`config.mk`:
```
export PLATFORM = asap7
export DESIGN_NAME = ps2_key_event_decoder
export DESIGN_NICKNAME = d
export VERILOG_FILES = /design/src/rtl/kbd_pkg.sv /design/src/rtl/key_event_fifo.sv /design/src/rtl/ps2_key_event_decoder.sv
export SDC_FILE = /design/constraint.sdc
export NUM_CORES = 1
export LEC_CHECK = 0
export BUFFER_PORTS_ARGS = -buffer_cell BUFx2_ASAP7_75t_R
export CAP_MARGIN = 20
export CORE_ASPECT_RATIO = 0.5
export CORE_MARGIN = 0.5
export CORE_UTILIZATION = 32
export CORNER = TC
export DETAILED_ROUTE_END_ITERATION = 7
export GPL_TIMING_DRIVEN = 1
export MAX_ROUTING_LAYER = M5
export PLACE_DENSITY = 0.48
export SETUP_SLACK_MARGIN = 30.0
export SYNTH_ARGS = -nofsm -noshare
export SYNTH_HDL_FRONTEND = slang
export SYNTH_SLANG_ARGS = --single-unit
```
`constraint.sdc`:
```
# times in ps, capacitances in fF
create_clock -name clk -period 330 [get_ports clk]
set_input_delay 33 -clock clk [delete_from_list [all_inputs] [get_ports clk]]
set_output_delay 33 -clock clk [all_outputs]
set_load 2 [all_outputs]
```
`src/rtl/kbd_pkg.sv`:
```
`default_nettype none
// ============================================================================
// Module   : kbd_pkg
// Purpose  : Shared scan-code constants, decode states and key-event payload
//            for the PS/2 set-2 key event decoder.
// Revision : 1.0 - initial release
// ============================================================================
package kbd_pkg;

  // Set-2 prefix and modifier scan codes
  localparam logic [7:0] SC_BREAK   = 8'hF0;
  localparam logic [7:0] SC_EXT     = 8'hE0;
  localparam logic [7:0] SC_PAUSE   = 8'hE1;
  localparam logic [7:0] SC_LSHIFT  = 8'h12;
  localparam logic [7:0] SC_RSHIFT  = 8'h59;
  localparam logic [7:0] SC_CTRL    = 8'h14;
  localparam logic [7:0] SC_ALT     = 8'h11;

  // Code reported for the Pause key, and the number of bytes after E1
  localparam logic [7:0] SC_PAUSE_CODE = 8'h77;
  localparam logic [2:0] PAUSE_TAIL    = 3'd7;

  typedef enum logic [2:0] {
    IDLE    = 3'd0,
    EXT     = 3'd1,
    BRK     = 3'd2,
    EXT_BRK = 3'd3,
    PAUSE   = 3'd4
  } dec_state_e;

  typedef struct packed {
    logic       ext;
    logic       down;
    logic [7:0] code;
  } key_event_t;

  // One-hot modifier bit for an event: {ralt,lalt,rctrl,lctrl,rshift,lshift}
  function automatic logic [5:0] mod_mask(input key_event_t ev);
    logic [5:0] m;
    m = 6'b000000;
    if (!ev.ext) begin
      if (ev.code == SC_LSHIFT) m = 6'b000001;
      if (ev.code == SC_RSHIFT) m = 6'b000010;
      if (ev.code == SC_CTRL)   m = 6'b000100;
      if (ev.code == SC_ALT)    m = 6'b010000;
    end else begin
      if (ev.code == SC_CTRL)   m = 6'b001000;
      if (ev.code == SC_ALT)    m = 6'b100000;
    end
    return m;
  endfunction

endpackage : kbd_pkg
`default_nettype wire

```
`src/rtl/key_event_fifo.sv`:
```
`default_nettype none
// ============================================================================
// Module   : key_event_fifo
// Purpose  : Show-ahead circular FIFO of key events with drop-on-full and a
//            sticky overflow flag. A pop in the same cycle as a push into a
//            full FIFO frees the slot, so the push is kept.
// Revision : 1.0 - initial release
// ============================================================================
module key_event_fifo
  import kbd_pkg::*;
#(
  parameter int  DEPTH = 8,
  parameter type T     = key_event_t
) (
  input  logic                     clk,
  input  logic                     rst_n,
  input  logic                     push_i,
  input  T                         push_data_i,
  input  logic                     pop_i,
  input  logic                     ovf_clr_i,
  output T                         head_o,
  output logic                     empty_o,
  output logic [$clog2(DEPTH):0]   count_o,
  output logic                     overflow_o
);

  localparam int AW = $clog2(DEPTH);

  logic [AW:0] wr_q, wr_d;
  logic [AW:0] rd_q, rd_d;
  logic        ovf_q, ovf_d;
  T            mem_q [DEPTH];

  logic        empty;
  logic        full;
  logic        do_pop;
  logic        do_push;

  assign empty   = (wr_q == rd_q);
  assign full    = (wr_q[AW] != rd_q[AW]) && (wr_q[AW-1:0] == rd_q[AW-1:0]);
  assign do_pop  = pop_i && !empty;
  assign do_push = push_i && (!full || do_pop);

  // Pointer advance and overflow flag next-state; a new overflow beats a clear
  always_comb begin
    wr_d  = wr_q;
    rd_d  = rd_q;
    ovf_d = ovf_q;
    if (do_push) wr_d = wr_q + 1'b1;
    if (do_pop)  rd_d = rd_q + 1'b1;
    if (ovf_clr_i) ovf_d = 1'b0;
    if (push_i && full && !do_pop) ovf_d = 1'b1;
  end

  // Pointer and overflow registers
  always_ff @(posedge clk or negedge rst_n) begin
    if (!rst_n) begin
      wr_q  <= '0;
      rd_q  <= '0;
      ovf_q <= 1'b0;
    end else begin
      wr_q  <= wr_d;
      rd_q  <= rd_d;
      ovf_q <= ovf_d;
    end
  end

  // Event storage; contents are only visible through the gated head
  always_ff @(posedge clk) begin
    if (do_push) mem_q[wr_q[AW-1:0]] <= push_data_i;
  end

  assign head_o     = empty ? T'('0) : mem_q[rd_q[AW-1:0]];
  assign empty_o    = empty;
  assign count_o    = wr_q - rd_q;
  assign overflow_o = ovf_q;

endmodule : key_event_fifo
`default_nettype wire

```
`src/rtl/ps2_key_event_decoder.sv`:
```
`default_nettype none
// ============================================================================
// Module   : ps2_key_event_decoder
// Purpose  : Accepts PS/2 set-2 scan bytes via the ready/nextdata_n handshake,
//            decodes make/break/E0/E1 sequences, tracks modifier keys,
//            optionally filters typematic repeats and queues key events.
//            Pipeline: accept byte -> decode event -> filter/push.
// Revision : 1.0 - initial release
// ============================================================================
module ps2_key_event_decoder
  import kbd_pkg::*;
#(
  parameter int FIFO_DEPTH    = 8,
  parameter int FILTER_REPEAT = 1,
  parameter int EMIT_PAUSE    = 1
) (
  input  logic                          clk,
  input  logic                          clrn,
  input  logic [7:0]                    rx_data,
  input  logic                          rx_ready,
  output logic                          nextdata_n,
  input  logic                          ev_rd,
  output logic                          ev_valid,
  output logic [7:0]                    ev_code,
  output logic                          ev_ext,
  output logic                          ev_down,
  output logic [5:0]                    mods,
  output logic [$clog2(FIFO_DEPTH):0]   ev_count,
  output logic                          overflow,
  input  logic                          ovf_clr
);

  // Handshake / byte capture
  logic        nextdata_n_q, nextdata_n_d;
  logic [7:0]  byte_q;
  logic        byte_vld_q;
  logic        accept;

  // Decoder
  dec_state_e  state_q, state_d;
  logic [2:0]  pcnt_q, pcnt_d;
  key_event_t  dec_ev;
  logic        dec_vld;
  key_event_t  ev_q;
  logic        ev_vld_q;

  // Repeat filter and modifiers
  logic        last_valid_q, last_valid_d;
  logic        last_ext_q, last_ext_d;
  logic [7:0]  last_code_q, last_code_d;
  logic [5:0]  mods_q, mods_d;
  logic        held_match;
  logic        drop;
  logic        push;

  key_event_t  head;
  logic        fifo_empty;

  assign accept       = rx_ready && nextdata_n_q;
  assign nextdata_n_d = !accept;

  // Byte capture: one-cycle low pulse on nextdata_n for every accepted byte
  always_ff @(posedge clk or negedge clrn) begin
    if (!clrn) begin
      nextdata_n_q <= 1'b1;
      byte_q       <= 8'h00;
      byte_vld_q   <= 1'b0;
    end else begin
      nextdata_n_q <= nextdata_n_d;
      byte_vld_q   <= accept;
      if (accept) byte_q <= rx_data;
    end
  end

  // Decode next-state and event generation from the captured byte
  always_comb begin
    state_d = state_q;
    pcnt_d  = pcnt_q;
    dec_vld = 1'b0;
    dec_ev  = '0;
    if (byte_vld_q) begin
      case (state_q)
        IDLE: begin
          if (byte_q == SC_BREAK) begin
            state_d = BRK;
          end else if (byte_q == SC_EXT) begin
            state_d = EXT;
          end else if (byte_q == SC_PAUSE) begin
            state_d = PAUSE;
            pcnt_d  = PAUSE_TAIL;
          end else begin
            dec_vld = 1'b1;
            dec_ev  = '{ext: 1'b0, down: 1'b1, code: byte_q};
          end
        end
        EXT: begin
          if (byte_q == SC_BREAK) begin
            state_d = EXT_BRK;
          end else if (byte_q == SC_EXT) begin
            state_d = EXT;
          end else begin
            // E0 12 is the fake shift some keyboards wrap around E0 keys
            state_d = IDLE;
            if (byte_q != SC_LSHIFT) begin
              dec_vld = 1'b1;
              dec_ev  = '{ext: 1'b1, down: 1'b1, code: byte_q};
            end
          end
        end
        BRK: begin
          state_d = IDLE;
          dec_vld = 1'b1;
          dec_ev  = '{ext: 1'b0, down: 1'b0, code: byte_q};
        end
        EXT_BRK: begin
          state_d = IDLE;
          if (byte_q != SC_LSHIFT) begin
            dec_vld = 1'b1;
            dec_ev  = '{ext: 1'b1, down: 1'b0, code: byte_q};
          end
        end
        PAUSE: begin
          // Swallow the fixed-length tail; the last byte yields the event
          if (pcnt_q == 3'd1) begin
            state_d = IDLE;
            pcnt_d  = 3'd0;
            dec_vld = (EMIT_PAUSE != 0);
            dec_ev  = '{ext: 1'b1, down: 1'b1, code: SC_PAUSE_CODE};
          end else begin
            pcnt_d = pcnt_q - 3'd1;
          end
        end
        default: begin
          state_d = IDLE;
          pcnt_d  = 3'd0;
        end
      endcase
    end
  end

  // Decoder state and registered decoded event
  always_ff @(posedge clk or negedge clrn) begin
    if (!clrn) begin
      state_q  <= IDLE;
      pcnt_q   <= 3'd0;
      ev_q     <= '0;
      ev_vld_q <= 1'b0;
    end else begin
      state_q  <= state_d;
      pcnt_q   <= pcnt_d;
      ev_q     <= dec_ev;
      ev_vld_q <= dec_vld;
    end
  end

  assign held_match = last_valid_q && (last_ext_q == ev_q.ext) && (last_code_q == ev_q.code);
  assign drop       = (FILTER_REPEAT != 0) && ev_q.down && held_match;
  assign push       = ev_vld_q && !drop;

  // Held-key tracking and modifier update for each decoded event
  always_comb begin
    last_valid_d = last_valid_q;
    last_ext_d   = last_ext_q;
    last_code_d  = last_code_q;
    mods_d       = mods_q;
    if (ev_vld_q) begin
      if (ev_q.down) begin
        mods_d = mods_q | mod_mask(ev_q);
        if (!drop) begin
          last_valid_d = 1'b1;
          last_ext_d   = ev_q.ext;
          last_code_d  = ev_q.code;
        end
      end else begin
        mods_d = mods_q & ~mod_mask(ev_q);
        if (held_match) last_valid_d = 1'b0;
      end
    end
  end

  // Held-key and modifier registers
  always_ff @(posedge clk or negedge clrn) begin
    if (!clrn) begin
      last_valid_q <= 1'b0;
      last_ext_q   <= 1'b0;
      last_code_q  <= 8'h00;
      mods_q       <= 6'b000000;
    end else begin
      last_valid_q <= last_valid_d;
      last_ext_q   <= last_ext_d;
      last_code_q  <= last_code_d;
      mods_q       <= mods_d;
    end
  end

  key_event_fifo #(
    .DEPTH (FIFO_DEPTH),
    .T     (key_event_t)
  ) u_fifo (
    .clk         (clk),
    .rst_n       (clrn),
    .push_i      (push),
    .push_data_i (ev_q),
    .pop_i       (ev_rd),
    .ovf_clr_i   (ovf_clr),
    .head_o      (head),
    .empty_o     (fifo_empty),
    .count_o     (ev_count),
    .overflow_o  (overflow)
  );

  assign nextdata_n = nextdata_n_q;
  assign ev_valid   = !fifo_empty;
  assign ev_code    = head.code;
  assign ev_ext     = head.ext;
  assign ev_down    = head.down;
  assign mods       = mods_q;

endmodule : ps2_key_event_decoder
`default_nettype wire
```
==> impl_results.md, run 1 <==
- Violated checks: setup timing
- GRT Residual Overflow: 0
- Total GRT Usage: between 10% and 20%
- Pwr Density: between 20000 and 25000 nW/um^2
- RSZ-0062 raised after global routing: yes
- Clock slew seen by the registers of the worst setup and hold paths: roughly 12 ps
- Number of stages on the worst setup path: 8
- Top Ports: 36
- First-pass GRT wire length: between 3 and 4 mm
- Slowest stage cell, crit path: DFFASRHQNx1
- Post-DRT Antenna Nets: 0
- Worst path top cell family by delay: buffers and inverters
- Core Box Area: about 300 um^2
- Final WS setup: -38.97 ps
- Crit path kind: register to output pin
- DRT iter0 DRCs: around 140
- H-tree Lvls: 4
- Post-detailed-route wirelength per cell: between 2 and 3 um
- TritonCTS clock tree: done
- Post-synthesis sequential area ratio: between 40% and 50%
- Worst EP arrival: roughly 340 ps
- Hold Crit Class: input port to asynchronous set/reset pin
- Via count: roughly 7500
- CP peak stage delay: around 60 ps
- Ys flop type: DFFHQNx1
- CP cell instances: BUFx3, BUFx16f, INVx5, BUFx6f, OA211x2, AO21x1, OA211x2, BUFx6f
- Static Leak: between 100 and 150 nW
- Setup TNS: -427.9 ps
- Critical Path RT: roughly 300 ps
- Die W: about 26 um
- CTS buffer count: 17
- Final #Nets: between 900 and 1000
- Final HPWL DP: between 1.5 and 2 mm
- Rows: between 40 and 50
- Longest Clk Path Bufs: 2
- Placer Congestion: roughly 0.6
- Fillcell total: roughly 1500
- Yosys warnings: 1
- Sink Count: 132
- Post-Synthesis Cells: 730
- Mapped Area: 99.04 um^2
- Final Hold Vio Count: 0
- Drt total wl: roughly 2.6 mm
- IO Port Bufs: 35
- #FFs+latches synth: 132
- Placed Cells: about 910
- Min Hold Slack: roughly 7.6 ps
- Post-synthesis async set-or-reset flop share: between 30% and 40%
- Setup Skew: a little under 7 ps
- Share of cells above drive strength 1: about two fifths
- Final Non-Filler Cells: 1030
- Root Buffer: BUFx8
- Rel. slew slack: 60.85%
- FF-to-FF path depth: 9
- Syn avg cell area: 0.1357 um^2
- Die height: 13.44 um
- DRC: 0
- Area leader, netlist: DFFHQNx1
- Largest net degree at the start of global routing: 39
- Max Cap Viol: 0
- Clk Latency, worst-skew pair: a little under 80 ps
- Crit path capture type: output pin
- Largest cells by area after synthesis: DFFHQNx1 24%, DFFASRHQNx1 20%, AOI21x1 8.2%
- Buf+Inv Stages, Crit Path: 5
- VDD IR max: between 6000 and 7000 uV
- Final Max Tran Viols: 0
- Fmax achieved: 2710 MHz
- Distinct cells, synth: 34
- Final period utilization: 111.8%
- Tightest Pin Transition: 125.3 ps
- Number of global-route vias before repair: 7024
- Layout overhead on the synthesized area: 30.80%
- DIE AREA: ~350 um^2
- Drt pass-1 iters: 6
- CP startpoint kind: register
- Diodes inserted: 0
- CP max FO: 15
- Period minus WS final: 369.0 ps
- Pre-CTS worst setup slack: 16.19 ps
- Status: finished with violations
- Area share of the leading cell type in the synthesized netlist: a little under a quarter
- Final setup vio count: 14
- Via-to-Cell Ratio: around 7.3
- Initial Util: 32.89%
## per-stage QoR
step | instance area [um^2] | util, % | total power, mW
CTS | 127.9 | 42.45 | 3.091
global placement | 107.1 | 35.56 | 2.179
detailed placement | 107.1 | 35.56 | 2.185
finish | 129.5 | 43.02 | 3.135
floorplan | 102.2 | - | 1.935
global route | 129.5 | 43.02 | 3.239
## routing by layer
layer / wire length, um / track usage (%) / part of all wire (%)
M2: 1128 / 22.56 / 44
M3: 1207 / 18.05 / 47
M4: 201 / 3.080 / 7.8
M5: 43 / 2.002 / 1.7
M6: 0 / - / 0
M7: 0 / - / 0
## cell usage after synthesis, types with 2 or more instances
master       number
DFFHQNx1         80
INVx1            78
AND3x1           74
AOI21x1          70
AO21x1           58
DFFASRHQNx1      52
NAND2x1          45
OA211x2          43
OA21x2           39
BUFx2            36
NOR2x1           24
OR3x1            18
AND2x2           15
AND4x1           15
XOR2x2           11
BUFx3            10
XNOR2x2           9
BUFx6f            8
OR2x2             8
NAND2x2           7
OR4x1             7
AND5x1            4
OAI21x1           4
AO22x1            2
FAx1              2
NAND3x1           2
OR5x1             2
## state kept, by name (all words and copies together), names as in the netlist
name / cells
u_fifo.mem_q: 80
ev_q: 10
byte_q: 8
last_code_q: 8
mods: 6
u_fifo.rd_q: 4
u_fifo.wr_q: 4
pcnt_q: 3
state_q: 3
byte_vld_q: 1
ev_vld_q: 1
last_ext_q: 1
last_valid_q: 1
nextdata_n: 1
u_fifo.overflow_o: 1
## timing repair
| action | in CTS | in global routing |
|---|---|---|
| gates cloned | 16 | 1 |
| pin swaps | 21 | 33 |
| gates resized for setup | 115 | 23 |
| hold buffers | 26 | 0 |
| hold endpoints to repair | 25 | 0 |
| setup buffers | 44 | 7 |
| setup endpoints to repair | 98 | 101 |
## layout make-up
type	instances	area (um^2)	share of cell area, %
multi-input cells	469	49.57	38.27
flip-flops and latches	132	43.04	33.22
repair buffers	178	20.43	15.77
clock buffers	28	7.873	6.078
inverters	78	3.514	2.712
well taps	90	2.624	2.026
tie cells	52	2.274	1.756
clock inverters	3	0.2187	0.1688
## power by group
part / switching, mW / internal (mW) / leakage, nW
registers: 0.141 / 0.791 / 26.8
logic: 0.657 / 0.815 / 88.8
clock network: 0.225 / 0.506 / 12.5
total: 1.02 / 2.11 / 128
## final timing paths
| path | start | to | slack, ps |
|---|---|---|---|
| worst max-delay path | u_fifo.rd_q[0] | ev_code[3] | -39 |
| worst min-delay path | clrn | state_q[0] | 8 |
| worst max register to register | u_fifo.rd_q[0] | u_fifo.mem_q[7][1] | 1 |
| worst min register to register | u_fifo.mem_q[7][8] | u_fifo.mem_q[7][8] | 53 |
| max in group asynchronous | clrn | mods[2] | 270 |
| min in group clk | rx_data[2] | byte_q[2] | 8 |
## cell families after synthesis
logic type                 after synthesis  share of synthesized area, %
and+or+nand+nor                        222                         20.74
other                                    1                       0.04416
buffers and inverters                  133                         8.273
AOI/OAI and AO/OA                      220                         23.83
xor gates and xnor gates                20                         3.239
adders and majority gates                2                        0.4122
DFF                                    132                         43.46
## worst min-delay path, cell delays in order
cell and delay (ps):
BUFx2 13, BUFx2 15, BUFx2 18, BUFx2 38
## layout by cell type (no fill, tap or decap), types with 39 or more instances in the layout
master	n
OA21x2	39
BUFx6f	43
TIEHIx1	52
NAND2x1	42
BUFx2	50
DFFHQNx1	80
AND3x1	70
DFFASRHQNx1	52
INVx1	75
OA211x2	43
AO21x1	58
BUFx3	69
AOI21x1	70
(Power assumes the default switching activity.)
==> run 2: changes to the inputs <==
--- a/config.mk
+++ b/config.mk
@@ -6,7 +6,6 @@
 export NUM_CORES = 1
 export LEC_CHECK = 0
 export BUFFER_PORTS_ARGS = -buffer_cell BUFx2_ASAP7_75t_R
-export CAP_MARGIN = 20
 export CORE_ASPECT_RATIO = 0.5
 export CORE_MARGIN = 0.5
 export CORE_UTILIZATION = 32
@@ -19,3 +18,4 @@
 export SYNTH_ARGS = -nofsm -noshare
 export SYNTH_HDL_FRONTEND = slang
 export SYNTH_SLANG_ARGS = --single-unit
+export TNS_END_PERCENT = 30
==> impl_results.md, run 2 (same netlist as run 1, synthesis figures left out) <==
- Drt total wl: 2.369 mm (was 2.580 mm)
- DIE AREA: 347.8 um^2 (unchanged)
- Post-route cell area: 121.9 um^2 (was 129.5 um^2)
- Sink Count: 132 (unchanged)
- First-pass GRT wire length: 3.617 mm (was 3.915 mm)
- Worst hold endpoint: byte_vld_q
- Violated checks: setup timing (unchanged)
- Top Ports: 36 (unchanged)
- Most frequent cells in the layout: 80 x DFFHQNx1, 75 x INVx1, 70 x AND3x1, 70 x AOI21x1, 58 x AO21x1 (was 80 x DFFHQNx1, 75 x INVx1, 70 x AND3x1, 70 x AOI21x1, 69 x BUFx3)
- RR Endpoint: u_fifo.wr_q[3] (was u_fifo.mem_q[7][1])
- Root Buffer: BUFx8 (unchanged)
- Critical Path RT: 297 ps (about the same)
- Pwr Density: 25050 nW/um^2 (was 24200 nW/um^2)
- CTS buffer count: 17 (unchanged)
- Placed Area: 106.3 um^2 (was 107.1 um^2)
- Setup TNS: -656.7 ps (was -427.9 ps)
- Largest net degree at the start of global routing: 31 (was 39)
- Sw frac: 33.17% (was 32.64%)
- CP cell instances: BUFx12, BUFx12f, NAND2x1, OA211x2, OR3x1, OA211x2, BUFx6f (was BUFx3, BUFx16f, INVx5, BUFx6f, OA211x2, AO21x1, OA211x2, BUFx6f)
- Max FFs per register: 80 (unchanged)
- Number of global-route vias before repair: 6424 (was 7024)
- R2r setup slk: -12 ps (was 1 ps)
- GRT Residual Overflow: 0 (unchanged)
- FF-to-FF path depth: 9 (unchanged)
- CP peak stage delay: 65 ps (was 59 ps)
- Placer Congestion: 0.5816 (was 0.6139)
- Diodes inserted: 0 (unchanged)
- Total power: 3.055 mW (was 3.135 mW)
- Clk Latency, worst-skew pair: 79 ps (was 80 ps)
- Rel. slew slack: 65.11% (was 60.85%)
- Static Leak: 109.0 nW (was 128.2 nW)
- Final Hold Vio Count: 0 (unchanged)
- Die W: 25.88 um (unchanged)
- Hold path cells: 3
- Rows: 45 (unchanged)
- Fillcell total: 1464 (was 1492)
- Status: finished with violations (unchanged)
- Layout overhead on the synthesized area: 23.13% (was 30.80%)
- VDD IR max: 5372 uV (was 6341 uV)
- Hold Crit Class: input port to register (was input port to asynchronous set/reset pin)
- IO Port Bufs: 35 (unchanged)
- CP startpoint kind: register (unchanged)
- Period minus WS final: 369.5 ps (was 369.0 ps)
- H-tree Lvls: 4 (unchanged)
- Core Box Area: 301.2 um^2 (unchanged)
- Total GRT Usage: 11.21% (was 12.15%)
- Share of power burned in registers: 30.6% (was 29.8%)
- Clock slew seen by the registers of the worst setup and hold paths: 12 ps (about the same)
- Final period utilization: 112.0% (was 111.8%)
- Setup Skew: 6.209 ps (was 6.776 ps)
- Min Hold Slack: 6.710 ps (was 7.601 ps)
- Clk network pwr share: 23.7% (was 23.3%)
- Drt pass-1 iters: 3 (was 6)
- Final Non-Filler Cells: 988 (was 1030)
- Post-detailed-route wirelength per cell: 2.398 um (was 2.505 um)
- Final HPWL DP: 1.585 mm (was 1.616 mm)
- Worst EP arrival: 336 ps (about the same)
- Crit path capture type: output pin (unchanged)
- Post-DRT Antenna Nets: 0 (unchanged)
- Slowest stage cell, crit path: DFFASRHQNx1 (unchanged)
- Most frequent CP cell: OA211x2
- Hold path start: rx_ready
- Worst r2r src: u_fifo.rd_q[0] (unchanged)
- Most common cell after layout, fill and taps aside: DFFHQNx1 (unchanged)
- Combinational share of power: 45.6% (was 47.0%)
- Initial Util: 32.89% (unchanged)
- Tightest Pin Transition: 111.6 ps (was 125.3 ps)
- Placed Cells: 898 (was 905)
- CP max FO: 7 (was 15)
- Fmax achieved: 2707 MHz (was 2710 MHz)
- Final #Nets: 900 (was 943)
- DRC: 0 (unchanged)
- Final WS setup: -39.48 ps (was -38.97 ps)
- RSZ-0062 raised after global routing: yes (unchanged)
- Longest Clk Path Bufs: 2 (unchanged)
- NetSw: 1.013 mW (was 1.023 mW)
- Final Max Tran Viols: 0 (unchanged)
- Crit path kind: register to output pin (unchanged)
- Die height: 13.44 um (unchanged)
- Max Cap Viol: 0 (unchanged)
- Via-to-Cell Ratio: 7.309 (was 7.284)
- Via count: 7221 (was 7503)
- Internal Power: 2.042 mW (was 2.112 mW)
- Final setup vio count: 50 (was 14)
- TritonCTS clock tree: done (unchanged)
- DRT iter0 DRCs: 97 (was 135)
- Share of cells above drive strength 1: 35.52% (was 38.83%)
run 2: how the worst max path moves through the flow:
stage | startpoint | end | depth (start not counted)
floorplan | u_fifo.rd_q[1] | u_fifo.mem_q[1][6] | 8
global route | u_fifo.rd_q[0] | ev_ext | 7
finish | u_fifo.rd_q[0] | ev_ext | 7
global placement | u_fifo.rd_q[0] | ev_count[3] | 7
detailed placement | u_fifo.rd_q[0] | ev_count[3] | 7
CTS | u_fifo.rd_q[0] | ev_code[6] | 7
run 2: stage by stage:
step	util [%]	worst slack, ps
6_report	40.49	-39.48
5_1_grt	40.49	-46.77
4_1_cts	40.15	-40.68
3_5_place_dp	35.31	-18.26
3_3_place_gp	35.31	-17.66
2_1_floorplan	-	15.58
run 2: layout make-up:
type / count / area (um^2) / area share (%)
well taps: 90 / 2.624 / 2.152
clock inverters: 7 / 0.5978 / 0.4902
flip-flops and latches: 132 / 43.04 / 35.29
tie cells: 52 / 2.274 / 1.865
inverters: 78 / 3.499 / 2.869
repair buffers: 138 / 13.88 / 11.38
multi-input cells: 466 / 48.61 / 39.86
clock buffers: 25 / 7.421 / 6.086
run 2: metal layers:
layer  routed length, um  vias to the layer above  GRT usage [%]
M3                  1110                      301          16.36
M1                     -                     2754              -
M6                     0                        0              -
M2                  1079                     4121          21.58
M5                    38                        0          2.074
M4                   140                       45          2.171
M7                     0                        -              -
run 2: power groups by stage:
stage / Clock, mW / Combinational, mW / Sequential [mW]
detailed placement: 0 / 1.22 / 0.951
global placement: 0 / 1.21 / 0.950
CTS: 0.732 / 1.37 / 0.937
floorplan: 0 / 1.00 / 0.931
global route: 0.751 / 1.46 / 0.949
finish: 0.725 / 1.39 / 0.936
run 2: repair_timing:
action | in CTS | in global routing
setup endpoints to repair | 97 | 112
resized for setup | 61 | 7
hold buffers | 27 | 0
endpoints found under the hold margin | 36 | 0
setup buffers | 20 | 6
pin swaps | 30 | 13
cloned | 5 | 0
run 2: worst max-delay path, delay by kind of cell, from the launching register on:
| family | cells | cell delay [ps] |
|---|---|---|
| AO/OA/AOI/OAI | 2 | 76 |
| buffers and inverters | 3 | 72 |
| AND/OR/NAND/NOR | 2 | 40 |
| flip-flops | 1 | 65 |
==> run 3: changes to the inputs <==
--- a/config.mk
+++ b/config.mk
@@ -17,5 +17,7 @@
 export SETUP_SLACK_MARGIN = 30.0
 export SYNTH_ARGS = -nofsm -noshare
 export SYNTH_HDL_FRONTEND = slang
+export SYNTH_HIERARCHICAL = 1
+export SYNTH_MINIMUM_KEEP_SIZE = 0
 export SYNTH_SLANG_ARGS = --single-unit
 export TNS_END_PERCENT = 30
==> impl_results.md, run 3 <==
- DRC: 0 (unchanged)
- Pwr Density: 23990 nW/um^2 (was 25050 nW/um^2)
- First-pass GRT wire length: 3.561 mm (was 3.617 mm)
- Post-detailed-route wirelength per cell: 2.502 um (was 2.398 um)
- Mapped Area: 96.80 um^2 (was 99.04 um^2)
- Distinct cells, synth: 37 (was 34)
- Final setup vio count: 86 (was 50)
- R2r setup slk: -11 ps (was -12 ps)
- Most frequent cells in the layout: 121 x INVx1, 80 x DFFHQNx1, 79 x AO32x1 (was 80 x DFFHQNx1, 75 x INVx1, 70 x AND3x1, 70 x AOI21x1, 58 x AO21x1)
- Root Buffer: BUFx8 (unchanged)
- H-tree Lvls: 4 (unchanged)
- CP startpoint: u_fifo/rd_q[0] (was u_fifo.rd_q[0])
- Number of stages on the worst setup path: 6 (was 7)
- CP peak stage delay: 64 ps (was 65 ps)
- Final Hold Vio Count: 0 (unchanged)
- Via-to-Cell Ratio: 7.419 (was 7.309)
- Fmax achieved: 2706 MHz (was 2707 MHz)
- Core Box Area: 297.9 um^2 (was 301.2 um^2)
- Count leader, synth: INVx1 (was DFFHQNx1)
- Commonest cells in the synthesized netlist: 123 x INVx1, 80 x DFFHQNx1, 79 x AO32x1 (was 80 x DFFHQNx1, 78 x INVx1, 74 x AND3x1)
- Max Cap Viol: 0 (unchanged)
- Area leader, netlist: DFFHQNx1 (unchanged)
- Buf+Inv Stages, Crit Path: 3 (unchanged)
- Area share of the leading cell type in the synthesized netlist: 24.10% (was 23.55%)
- DIE AREA: 340.4 um^2 (was 347.8 um^2)
- Worst EP arrival: 337 ps (was 336 ps)
- Violated checks: setup timing (unchanged)
- Placer Congestion: 0.5754 (was 0.5816)
- Tightest Pin Transition: 113.9 ps (was 111.6 ps)
- Rows: 45 (unchanged)
- Final period utilization: 112.0% (about the same)
- CP max FO: 6 (was 7)
- Slowest stage cell, crit path: DFFASRHQNx1 (unchanged)
- Max FFs per register: 80 (unchanged)
- Top Ports: 36 (unchanged)
- Rel. slew slack: 64.41% (was 65.11%)
- #FFs+latches synth: 132 (unchanged)
- Period minus WS final: 369.6 ps (was 369.5 ps)
- Clk Latency, worst-skew pair: 81 ps (was 79 ps)
- Setup TNS: -809.8 ps (was -656.7 ps)
- Initial Util: 32.50% (was 32.89%)
- Most common cell after layout, fill and taps aside: INVx1 (was DFFHQNx1)
- Placed Cells: 897 (was 898)
- Layout overhead on the synthesized area: 26.15% (was 23.13%)
- Share of cells above drive strength 1: 35.34% (was 35.52%)
- TritonCTS clock tree: done (unchanged)
- Most frequent CP cell: BUFx3 (was OA211x2)
- Final HPWL DP: 1.583 mm (was 1.585 mm)
- Ys flop type: DFFHQNx1 (unchanged)
- Crit path capture type: output pin (unchanged)
- Syn avg cell area: 0.1348 um^2 (was 0.1357 um^2)
- IO Port Bufs: 35 (unchanged)
- GRT Residual Overflow: 0 (unchanged)
- Static Leak: 108.4 nW (was 109.0 nW)
- FF-to-FF path depth: 9 (unchanged)
- Post-Synthesis Cells: 718 (was 730)
- Pre-CTS worst setup slack: -19.14 ps (was -18.26 ps)
- Sink Count: 132 (unchanged)
- Diodes inserted: 0 (unchanged)
- Number of global-route vias before repair: 6577 (was 6424)
- Status: finished with violations (unchanged)
- Post-DRT Antenna Nets: 0 (unchanged)
- Post-synthesis sequential area ratio: 44.46% (was 43.46%)
- Worst setup endpoint: ev_code[0] (was ev_ext)
- Drt total wl: 2.469 mm (was 2.369 mm)
- Total GRT Usage: 11.16% (was 11.21%)
- Yosys warnings: 33 (was 1)
- CP cell instances: BUFx3, BUFx3, XOR2x2, OR4x2, AND3x1, BUFx3 (was BUFx12, BUFx12f, NAND2x1, OA211x2, OR3x1, OA211x2, BUFx6f)
- Final Max Tran Viols: 0 (unchanged)
- Final Non-Filler Cells: 987 (was 988)
- RR Endpoint: u_fifo/mem_q[1][8] (was u_fifo.wr_q[3])
- Clock slew seen by the registers of the worst setup and hold paths: 13 ps (was 12 ps)
- Hold Crit Class: input port to register (unchanged)
- Final #Nets: 899 (was 900)
- VDD IR max: 6489 uV (was 5372 uV)
- CP startpoint kind: register (unchanged)
- CTS buffer count: 17 (unchanged)
- Final WS setup: -39.61 ps (was -39.48 ps)
- Via count: 7323 (was 7221)
- Largest cells by area after synthesis: DFFHQNx1 24%, DFFASRHQNx1 20%, AO32x1 9.5% (was DFFHQNx1 24%, DFFASRHQNx1 20%, AOI21x1 8.2%)
- Longest Clk Path Bufs: 2 (unchanged)
- Crit path kind: register to output pin (unchanged)
- Worst path top cell family by delay: simple AND/OR/NAND/NOR gates (was compound AO/OA/AOI/OAI gates)
- Critical Path RT: 297 ps (about the same)
- Die height: 13.30 um (was 13.44 um)
- RSZ-0062 raised after global routing: yes (unchanged)
- Largest net degree at the start of global routing: 31 (unchanged)
- DRT iter0 DRCs: 210 (was 97)
- Drt pass-1 iters: 4 (was 3)
- Worst r2r src: ev_q[2] (was u_fifo.rd_q[0])
- Post-synthesis async set-or-reset flop share: 39.39% (unchanged)
- Die W: 25.60 um (was 25.88 um)
- Setup Skew: 7.373 ps (was 6.209 ps)
run 3: cell count changes after synthesis, moves of 8 or more:
cell	previous run	this run
INVx1	78	123
AOI21x1	70	8
AO21x1	58	16
AOI22x1	0	11
NOR2x1	24	16
BUFx2	36	45
OA21x2	39	14
AND2x2	15	29
AO32x1	1	79
AND3x1	74	40
OR3x1	18	27
run 3: how the worst min path moves through the flow:
stage / depth (start not counted) / startpoint / endpoint / slack, ps
floorplan: 0 / clrn / nextdata_n / 6
finish: 4 / rx_data[5] / byte_q[5] / 6
global route: 4 / rx_data[0] / byte_q[0] / 4
global placement: 2 / ovf_clr / u_fifo/overflow_o / 45
CTS: 4 / rx_data[5] / byte_q[5] / 2
detailed placement: 2 / ovf_clr / u_fifo/overflow_o / 46
run 3: power breakdown:
group | internal [mW] | switching (mW)
logic | 0.681 | 0.671
clock network | 0.470 | 0.248
registers | 0.749 | 0.110
run 3: cell families after synthesis:
kind of cell	after synthesis	share of synthesized area (%)
AOI/OAI and AO/OA	181	21.77
xor gates and xnor gates	19	3.148
adders and majority gates	2	0.4218
buffers and inverters	176	9.791
DFF	132	44.46
other	2	0.09038
and+or+nand+nor	206	20.32
run 3: per-layer routing:
metal  wire [um]  vias to the layer above  GRT usage [%]
M1             -                     2795              -
M2          1089                     4185          20.65
M3          1185                      304          16.67
M4           162                       39          2.852
M5            32                        0          1.824
M6             0                        0              -
M7             0                        -              -
run 3: per-stage QoR:
stage	hold WS [ps]	total power, mW	area [um^2]	utilization (%)
final	6.407	2.929	122.1	40.99
after global routing	4.189	3.023	122.1	40.99
after CTS	1.825	2.844	118.2	39.68
after detailed placement	45.72	2.044	105.8	35.53
after global placement	45.36	2.040	105.8	35.53
after floorplan	6.332	1.793	99.35	-
run 3: what timing repair did:
action                                  4_1_cts  5_1_grt
resized for setup                            34       47
endpoints found under the setup margin       97      105
hold buffers                                 29        0
pin swaps                                    19       57
hold endpoints to repair                     41        0
gates cloned                                  4        9
setup buffers                                 6       10
run 3: cell type report:
| cell class | instances | area [um^2] |
|---|---|---|
| clock buffer | 23 | 7.013 |
| clock inverter | 9 | 1.123 |
| fill | 1466 | 175.8 |
| inverter | 123 | 5.438 |
| multi-input combinational | 410 | 45.84 |
| sequential | 132 | 43.04 |
| tap | 90 | 2.624 |
| tie | 52 | 2.274 |
| timing repair buffer | 148 | 14.76 |
run 3: worst reg2reg max path: stages (launching register included):
cell and delay (ps):
DFFASRHQNx1 61, XNOR2x2 33, OA211x2 26, AND4x2 39
NAND2x2 11, OA21x2 35, AND3x4 38, BUFx6f 21
NAND3x2 25, AO32x1 36
